### src/rtl/cpu_pkg.sv
// +--------------------------------------------------------------------------+
// | cpu_pkg : shared types and default constants for the pipeline controller |
// | Rev 1.0                                                                  |
// +--------------------------------------------------------------------------+
`default_nettype none

package cpu_pkg;

  typedef enum logic [1:0] {
    RUN      = 2'd0,
    FLUSH    = 2'd1,
    MUL_WAIT = 2'd2
  } stall_state_e;

  localparam int DEF_MUL_LATENCY    = 4;
  localparam int DEF_BRANCH_PENALTY = 2;
  localparam int DEF_STALL_CNT_W    = 16;

  // Sized for the largest legal MUL_LATENCY (15) and BRANCH_PENALTY (3)
  localparam int MUL_CNT_W   = 4;
  localparam int FLUSH_CNT_W = 2;

endpackage : cpu_pkg

`default_nettype wire

### src/rtl/stall_counter.sv
// +--------------------------------------------------------------------------+
// | stall_counter : saturating up-counter with enable and async active-low   |
// | clear. Rev 1.0                                                           |
// +--------------------------------------------------------------------------+
`default_nettype none

module stall_counter #(
  parameter int WIDTH = 16
) (
  input  logic             clk,
  input  logic             rstN,
  input  logic             en_i,
  output logic [WIDTH-1:0] count_o
);

  logic [WIDTH-1:0] count_q;
  logic [WIDTH-1:0] count_d;

  always_comb begin
    count_d = count_q;
    if (en_i && (count_q != {WIDTH{1'b1}})) begin
      count_d = count_q + {{(WIDTH-1){1'b0}}, 1'b1};
    end
  end

  always_ff @(posedge clk or negedge rstN) begin
    if (!rstN) begin
      count_q <= '0;
    end else begin
      count_q <= count_d;
    end
  end

  assign count_o = count_q;

endmodule : stall_counter

`default_nettype wire

### src/rtl/pipeline_stall_controller.sv
// +--------------------------------------------------------------------------+
// | pipeline_stall_controller : priority sequencer for PC / IF/ID / ID/EX /  |
// | EX/MEM enables, flushes and bubbles, plus a stall-cycle counter. Rev 1.0 |
// +--------------------------------------------------------------------------+
`default_nettype none

module pipeline_stall_controller
  import cpu_pkg::*;
#(
  parameter int MUL_LATENCY    = DEF_MUL_LATENCY,
  parameter int BRANCH_PENALTY = DEF_BRANCH_PENALTY,
  parameter int STALL_CNT_W    = DEF_STALL_CNT_W
) (
  input  logic                   clk,
  input  logic                   rstN,
  input  logic                   loadUseHazard,
  input  logic                   branchTaken,
  input  logic                   mulStart,
  input  logic                   memBusy,
  output logic                   pcWrite,
  output logic                   ifIdWrite,
  output logic                   ifIdFlush,
  output logic                   idExWrite,
  output logic                   idExBubble,
  output logic                   exMemWrite,
  output logic                   exMemBubble,
  output logic                   mulDone,
  output logic [STALL_CNT_W-1:0] stallCycles
);

  localparam logic [MUL_CNT_W-1:0]   MUL_INIT   = MUL_CNT_W'(MUL_LATENCY - 2);
  localparam logic [FLUSH_CNT_W-1:0] FLUSH_INIT = FLUSH_CNT_W'(BRANCH_PENALTY - 1);

  stall_state_e           state_q, state_d;
  logic [MUL_CNT_W-1:0]   mulCnt_q, mulCnt_d;
  logic [FLUSH_CNT_W-1:0] flushCnt_q, flushCnt_d;

  always_ff @(posedge clk or negedge rstN) begin
    if (!rstN) begin
      state_q    <= RUN;
      mulCnt_q   <= '0;
      flushCnt_q <= '0;
    end else begin
      state_q    <= state_d;
      mulCnt_q   <= mulCnt_d;
      flushCnt_q <= flushCnt_d;
    end
  end

  always_comb begin
    state_d     = state_q;
    mulCnt_d    = mulCnt_q;
    flushCnt_d  = flushCnt_q;
    pcWrite     = 1'b1;
    ifIdWrite   = 1'b1;
    ifIdFlush   = 1'b0;
    idExWrite   = 1'b1;
    idExBubble  = 1'b0;
    exMemWrite  = 1'b1;
    exMemBubble = 1'b0;
    mulDone     = 1'b0;

    if (memBusy) begin
      // Whole pipeline frozen; every piece of sequencer state holds.
      pcWrite    = 1'b0;
      ifIdWrite  = 1'b0;
      idExWrite  = 1'b0;
      exMemWrite = 1'b0;
    end else if (state_q == MUL_WAIT) begin
      if (mulCnt_q == '0) begin
        mulDone = 1'b1;
        state_d = RUN;
      end else begin
        pcWrite     = 1'b0;
        ifIdWrite   = 1'b0;
        idExWrite   = 1'b0;
        exMemBubble = 1'b1;
        mulCnt_d    = mulCnt_q - {{(MUL_CNT_W-1){1'b0}}, 1'b1};
      end
    end else if (branchTaken) begin
      ifIdFlush  = 1'b1;
      idExBubble = 1'b1;
      if (BRANCH_PENALTY > 1) begin
        state_d    = FLUSH;
        flushCnt_d = FLUSH_INIT;
      end else begin
        state_d = RUN;
      end
    end else if (mulStart) begin
      pcWrite     = 1'b0;
      ifIdWrite   = 1'b0;
      idExWrite   = 1'b0;
      exMemBubble = 1'b1;
      state_d     = MUL_WAIT;
      mulCnt_d    = MUL_INIT;
    end else if (state_q == FLUSH) begin
      ifIdFlush  = 1'b1;
      flushCnt_d = flushCnt_q - {{(FLUSH_CNT_W-1){1'b0}}, 1'b1};
      if (flushCnt_q == {{(FLUSH_CNT_W-1){1'b0}}, 1'b1}) begin
        state_d = RUN;
      end
    end else if (loadUseHazard) begin
      pcWrite    = 1'b0;
      ifIdWrite  = 1'b0;
      idExBubble = 1'b1;
    end
  end

  stall_counter #(
    .WIDTH (STALL_CNT_W)
  ) u_stall_counter (
    .clk     (clk),
    .rstN    (rstN),
    .en_i    (~pcWrite),
    .count_o (stallCycles)
  );

endmodule : pipeline_stall_controller

`default_nettype wire

### config.mk
export PLATFORM = ihp-sg13g2
export DESIGN_NAME = pipeline_stall_controller
export DESIGN_NICKNAME = d
export VERILOG_FILES = /design/src/rtl/cpu_pkg.sv /design/src/rtl/stall_counter.sv /design/src/rtl/pipeline_stall_controller.sv
export SDC_FILE = /design/constraint.sdc
export NUM_CORES = 1
export LEC_CHECK = 0
export BUFFER_PORTS_ARGS = -buffer_cell sg13g2_buf_2
export CAP_MARGIN = 20
export CORE_MARGIN = 20
export CORE_UTILIZATION = 45
export DETAILED_ROUTE_END_ITERATION = 10
export PLACE_DENSITY = 0.69
export SYNTH_ARGS = -nofsm -noshare
export SYNTH_HDL_FRONTEND = slang
export SYNTH_HIERARCHICAL = 1
export SYNTH_SLANG_ARGS = --single-unit
### constraint.sdc
create_clock -name clk -period 4.4 [get_ports clk]
set_clock_uncertainty 0.05 [all_clocks]
set_input_delay 0.88 -clock clk [delete_from_list [all_inputs] [get_ports clk]]
set_output_delay 0.88 -clock clk [all_outputs]
set_load 0.1 [all_outputs]
---- Yosys cells after proc, flatten, opt, wreduce, memory -nomap -nowiden ----
Cells that the tools add are included.
word-level totals
  flip-flop bits (word level) ............. 24
  input port bits ......................... 6
  output and inout port bits .............. 24
  word-level logic and storage cells ...... 70
operators by class
  add/sub/neg operators ................... 3
  eq/ne operators ......................... 8
  mux-type cells .......................... 43
  bitwise operators ....................... 3
  reduce and logical (&&, ||, !) cells .... 9
operators with widths
  operator                 count
  $mux W1                  30
  $mux W2                  9
  $add A16 B1 Y16 const B  1
  $mux W4                  4
  $ne A16 B16 Y1 const B   1
  $reduce_and A4 Y1        3
  $reduce_bool A4 Y1       2
  $eq A2 B1 Y1 const B     2
  $logic_not A4 Y1         1
  $ne A2 B1 Y1 const B     2
  $ne A2 B2 Y1 const B     2
  $reduce_bool A2 Y1       2
  $sub A4 B1 Y4 const B    1
  $not A1 Y1               3
  $eq A2 B2 Y1 const B     1
  $sub A2 B1 Y2 const B    1
  $logic_and A1 B1 Y1      1

---- Longest topological paths before layout ----
Gate-level depths: netlist of the first run.
  word-level depth ........................ 8
  depth in mapped cells ................... 9
  gate-level depth less buffers ........... 8

---- Hierarchy ----
The synthesis of the first run kept the hierarchy.
by module, submodules not included
  module                     times used  cells each  area each (µm²)
  stall_counter              1           68          1,320.8
  pipeline_stall_controller  1           76          996.0

---- Worst setup path before layout of the first run ----
OpenSTA, ideal clock, no wires.
  kind .................................... input to output
  from .................................... in branchTaken
  to ...................................... out pcWrite
  arrival time ............................ 2,271 ps
  slack ................................... 1,199 ps
  stages on the path ...................... 6
  cell sequence ........................... buf_4 -> nor2b_1 -> o21ai_1 -> a22oi_1 -> nor2_1 -> buf_1
between the ends
  longest elaborated chain between the ends .. 3
ends and longest elaborated chain
  element                line                             text
  start: declaration     pipeline_stall_controller.sv:17  input logic branchTaken,
  $mux W1 (3 in series)  --
  end: declaration       pipeline_stall_controller.sv:20  output logic pcWrite,
No other way between the ends.

---- Worst setup path in the final report of the first run ----
  from .................................... in branchTaken
  to ...................................... out ifIdFlush
between the ends
  longest elaborated chain between the ends .. 3
ends and longest elaborated chain
  element           line                             text
  $mux W1           pipeline_stall_controller.sv:80  end else if (branchTaken) begin
  $mux W1           pipeline_stall_controller.sv:69  end else if (state_q == MUL_WAIT) begin
  $mux W1           pipeline_stall_controller.sv:63  if (memBusy) begin
  end: declaration  pipeline_stall_controller.sv:22  output logic ifIdFlush,
No other way between the ends.

==> impl_results.md, run 1 <==
- Outcome: complete, no violations
- Clock sinks: 24
- Die area: 12500 um2
- Antenna Cells: 0
- Max-capacitance violation count: 0
- Drt drc: 0
- Vias/cell: 6.02
- Area Overhead vs Synth: 14.8%
- Max-fanout violation count: 0
- Final Cell Area: 2660 um2
- Starting DRC count in detailed routing: 45
- Post-synthesis sequential area ratio: 0.507
- Placer congestion estimate: 0.483
- Hold WC Path Type: flip-flop to flip-flop
- Hold wc startpoint: state_q[0]$_DFFE_PN0P_
- Setup violators final: 0
- Root Buffer: buf_4
- DR pass1 iterations: 4
- Die H: 112 um
- Static Leak: 148 nW
- Total number of vias: 1089
- Critical Path Fanout Max: 6
- First-pass GRT wire length: 6510 um
- Worst hold endpoint: state_q[0]$_DFFE_PN0P_
- Post-CTS Resized: 0
- I/O pins: 30
- Yosys cell types: 26
- Cell Pwr Density: 311 nW/um2
- R2r endpoint: u_stall_counter/count_o[14]$_DFFE_PN0P_
- Fin crit share: 0.583
- Critical Path AT: 1.64 ns
- Slew @ Worst Pin: 0.225 ns
- Critical Path RT: 3.47 ns
- H-tree depth: 2
- Largest net degree at the start of global routing: 9
- Area after DPL: 2590 um2
- Total Routing Usage GR: 0.0477
- Tmin final: 2.57 ns
- HPWL Detailed: 3210 um
- Peak supply drop: 2.82 mV
- Synthesis-stage register bit count: 24
- Worst r2r src: state_q[0]$_DFFE_PN0P_
- Fin Hold WS: 0.246 ns
- Non-filler instance count after layout: 181
- Die Width: 112 um
- Number of buffers added on ports: 29
- Clock latency on the worst-skew pair: 0.19 ns
- Maximum clock insertion buffer count: 2
- Rel. slew slack: 0.910
- WHS Path Cells: 2
- Hold-fix buffers at CTS: 0
- CTS Buf Count: 5
- Core outline area: 4870 um2
- Clk pin slew, worst setup/hold paths: 0.04 ns
- Vias in the first global route: 1079
- Total Neg Setup Slack: 0 ns
- Share of cells above drive strength 1: 0.215
- Final Hold Viols: 0
- Final ANT Viol Nets: 0
- Initial core utilization: 0.476
- Nets: 189
- CP Class: input pin to primary output
- GRT overflow: 0
- Synthesized cell area: 2320 um2
- Total Routed Length: 4070 um
- Mapped Nets: 150
- Post-CTS setup buffers: 0
- DR WL/cell: 22.5 um
- Unrepaired setup endpoints after global routing: no
- Rows: 18
- Initial antenna violation count: 0
- Reg2reg setup slack: 2.73 ns
- Pins Over Slew Limit: 0
- Reg2Reg Depth: 9
- Peak Freq: 0.390 GHz
- Crit start category: input pin
- Capturing element type of the critical path: primary output
- Post-Syn Instances: 144
- Mean Syn Cell Area: 16.1 um2
- N_taps: 0
- Placed cells: 176
- YS warnings: 4
- CTS tree: done
- Final core occ: 0.547
how the worst max path moves through the flow:
stage                      startpoint        end  slack [ns]  cells past startpoint
after detailed placement  branchTaken  ifIdFlush        1.84                      7
after CTS                 branchTaken  ifIdFlush        1.84                      7
final                     branchTaken  ifIdFlush        1.83                      7
after floorplan           branchTaken    pcWrite        1.20                      6
after global routing      branchTaken    pcWrite        1.74                      7
after global placement    branchTaken  ifIdFlush        1.90                      7
where the power goes:
group          total [W]  internal, W  switching, W
clock          0.0000852    0.0000418     0.0000432
combinational   0.000327    0.0000799      0.000247
sequential      0.000417     0.000376     0.0000405
total           0.000828     0.000498      0.000330
area by class of cell:
class	count	area, um2
multi-input combinational	110	1070
clock buffer	5	72.6
fill	287	2210
inverter	6	32.7
sequential	24	1180
timing repair buffer	36	314
metal layers:
| layer | wire (um) | up-vias | GRT usage | share of wire |
|---|---|---|---|---|
| Metal1 | - | 594 | - | - |
| Metal2 | 2280 | 476 | 0.122 | 0.56 |
| Metal3 | 1700 | 19 | 0.0753 | 0.42 |
| Metal4 | 86 | 0 | 0 | 0.021 |
| Metal5 | 0 | - | 0 | 0 |
placed cells by master (no fill, tap or decap), drive strengths merged, types with 5 or more instances in the layout:
master / netlist / layout
o21ai: 12 / 12
nor2b: 8 / 8
and4: 5 / 5
buf: 4 / 41
and2: 8 / 8
nand2: 11 / 11
nor2: 17 / 17
a21oi: 15 / 15
dfrbpq: 24 / 24
inv: 6 / 6
registers in the layout, indices dropped and copies added, names as in the netlist:
register                 count
flushCnt_q                   2
state_q                      2
u_stall_counter/count_o     16
mulCnt_q                     4
Yosys cell counts, drive strengths merged:
library cell,number,share of area
nand2b,4,0.016
dfrbpq,24,0.51
a21o,4,0.022
and4,5,0.033
nor2b,8,0.033
nand2,11,0.034
nand3b,1,0.0055
inv,6,0.014
nor2,17,0.053
xor2,3,0.019
o21ai,12,0.047
nand3,4,0.016
mux2,2,0.016
nor3,4,0.019
a22oi,4,0.019
buf,4,0.019
nand4,4,0.019
and3,2,0.011
a21oi,15,0.059
or2,2,0.0078
and2,8,0.032
worst max-delay path, cell delays in order:
cell	delay [ns]
buf_2	0.07
buf_1	0.14
nand2_1	0.08
a21oi_1	0.10
o21ai_1	0.11
inv_1	0.05
buf_2	0.21
cells by family after synthesis:
| kind of cell | Yosys count | share of synthesized area |
|---|---|---|
| AO/OA/AOI/OAI | 35 | 0.146 |
| XOR/XNOR | 3 | 0.0188 |
| AND/OR/NAND/NOR | 70 | 0.279 |
| multiplexers | 2 | 0.0157 |
| flip-flops | 24 | 0.507 |
| buffers and inverters | 10 | 0.0329 |
metrics by stage:
| step | setup slack [ns] | power [W] |
|---|---|---|
| CTS | 1.84 | 0.000833 |
| global route | 1.74 | 0.000865 |
| detailed placement | 1.84 | 0.000749 |
| finish | 1.83 | 0.000828 |
| global placement | 1.90 | 0.000743 |
| floorplan | 1.20 | 0.000673 |
(Power assumes the default switching activity.)
==> inputs of run 2 (changes only) <==
- PLACE_DENSITY: 0.69 -> 0.71
- clock period: 4.4 -> 2.22 ns (I/O delays scaled with it)
==> impl_results.md, run 2 (synthesis results as in run 1) <==
- Outcome: complete, no violations
- Root Buffer: buf_4
- Setup WS pre-CTS: 0.355 ns
- Max-fanout violation count: 0
- Initial antenna violation count: 0
- I/O pins: 30
- Vias in the first global route: 1111
- Core outline area: 4870 um2
- DR WL/cell: 22.3 um
- Hold-fix buffers at CTS: 0
- Final Total Pwr: 0.00164 W
- Clock latency on the worst-skew pair: 0.19 ns
- Clk pin slew, worst setup/hold paths: 0.04 ns
- Number of buffers added on ports: 29
- Peak supply drop: 2.59 mV
- Max-capacitance violation count: 0
- Critical Path AT: 1.23 ns
- First-pass GRT wire length: 6630 um
- Max reg flops: 16
- GRT overflow: 0
- Setup ws final: 0.499 ns
- Share of cells above drive strength 1: 0.221
- Die Width: 112 um
- Critical Path RT: 1.73 ns
- Maximum clock insertion buffer count: 2
- Fin Hold WS: 0.253 ns
- Initial core utilization: 0.476
- N_taps: 0
- Total number of vias: 1111
- Die area: 12500 um2
- Clock sinks: 24
- Total Routed Length: 4040 um
- Setup violators final: 0
- CP Class: input pin to primary output
- Pins Over Slew Limit: 0
- Critical Path Fanout Max: 6
- Antenna Cells: 0
- Slew @ Worst Pin: 0.228 ns
- Total Routing Usage GR: 0.0475
- Crit start category: input pin
- HPWL Detailed: 3230 um
- Final Cell Area: 2660 um2
- CTS tree: done
- Starting DRC count in detailed routing: 43
- Static Leak: 151 nW
- Hold WC Path Type: flip-flop to flip-flop
- Placer congestion estimate: 0.533
- Area after DPL: 2590 um2
- H-tree depth: 2
- Peak Freq: 0.581 GHz
- Commonest non-fill, non-tap cell in the layout: buf_2
- Most frequent cells in the layout: 29 x buf_2, 24 x dfrbpq_1, 16 x nor2_1
- Vias/cell: 6.14
- Nets: 189
- Die H: 112 um
- Tmin final: 1.72 ns
- Rows: 18
- Final Hold Viols: 0
- Capturing element type of the critical path: primary output
- Final ANT Viol Nets: 0
- Rel. slew slack: 0.909
- Drt drc: 0
- CTS Buf Count: 5
- Total Neg Setup Slack: 0 ns
- Post-CTS setup buffers: 0
- Cell Pwr Density: 617 nW/um2
- DR pass1 iterations: 4
- Area Overhead vs Synth: 15.0%
- Unrepaired setup endpoints after global routing: no
- Fin crit share: 0.775
- Post-CTS Resized: 0
- Largest net degree at the start of global routing: 9
## run 2: final timing paths
check                                                        from                                       to  slack, ns  cells past startpoint
max reg2reg                                state_q[0]$_DFFE_PN0P_  u_stall_counter/count_o[14]$_DFFE_PN0P_       0.62                      9
min reg2reg                u_stall_counter/count_o[6]$_DFFE_PN0P_   u_stall_counter/count_o[6]$_DFFE_PN0P_       0.25                      2
max in group asynchronous                                    rstN   u_stall_counter/count_o[9]$_DFFE_PN0P_       1.38                      2
min                        u_stall_counter/count_o[6]$_DFFE_PN0P_   u_stall_counter/count_o[6]$_DFFE_PN0P_       0.25                      2
min in group asynchronous                                    rstN   u_stall_counter/count_o[7]$_DFFE_PN0P_       0.45                      1
max                                                   branchTaken                              exMemBubble       0.50                      6
## run 2: area by class of cell
class / instances / area (um2)
Fill cell: 277 / 2200
Clock buffer: 5 / 72.6
Multi-Input combinational cell: 110 / 1070
Inverter: 6 / 32.7
Sequential cell: 24 / 1180
Timing Repair Buffer: 36 / 314
## run 2: report_power, final
part | total [W] | internal [W] | switching (W)
sequential | 0.000829 | 0.000745 | 0.0000838
clock | 0.000172 | 0.0000830 | 0.0000890
combinational | 0.000643 | 0.000159 | 0.000484
## run 2: per-stage QoR
stage / utilization / std cells
5_1_grt: 0.547 / 181
3_3_place_gp: 0.532 / 176
4_1_cts: 0.547 / 181
2_1_floorplan: - / 144
3_5_place_dp: 0.532 / 176
6_report: 0.547 / 181
## run 2: critical path, cell delays in order
cell and delay, ns:
buf_2 0.07, buf_1 0.11, nand2b_1 0.13, a21oi_1 0.15, and2_1 0.12, buf_2 0.21
## run 2: layer usage
layer	global-route usage	routed length, um
Metal5	0	0
Metal4	0	79
Metal3	0.0742	1770
Metal2	0.122	2190
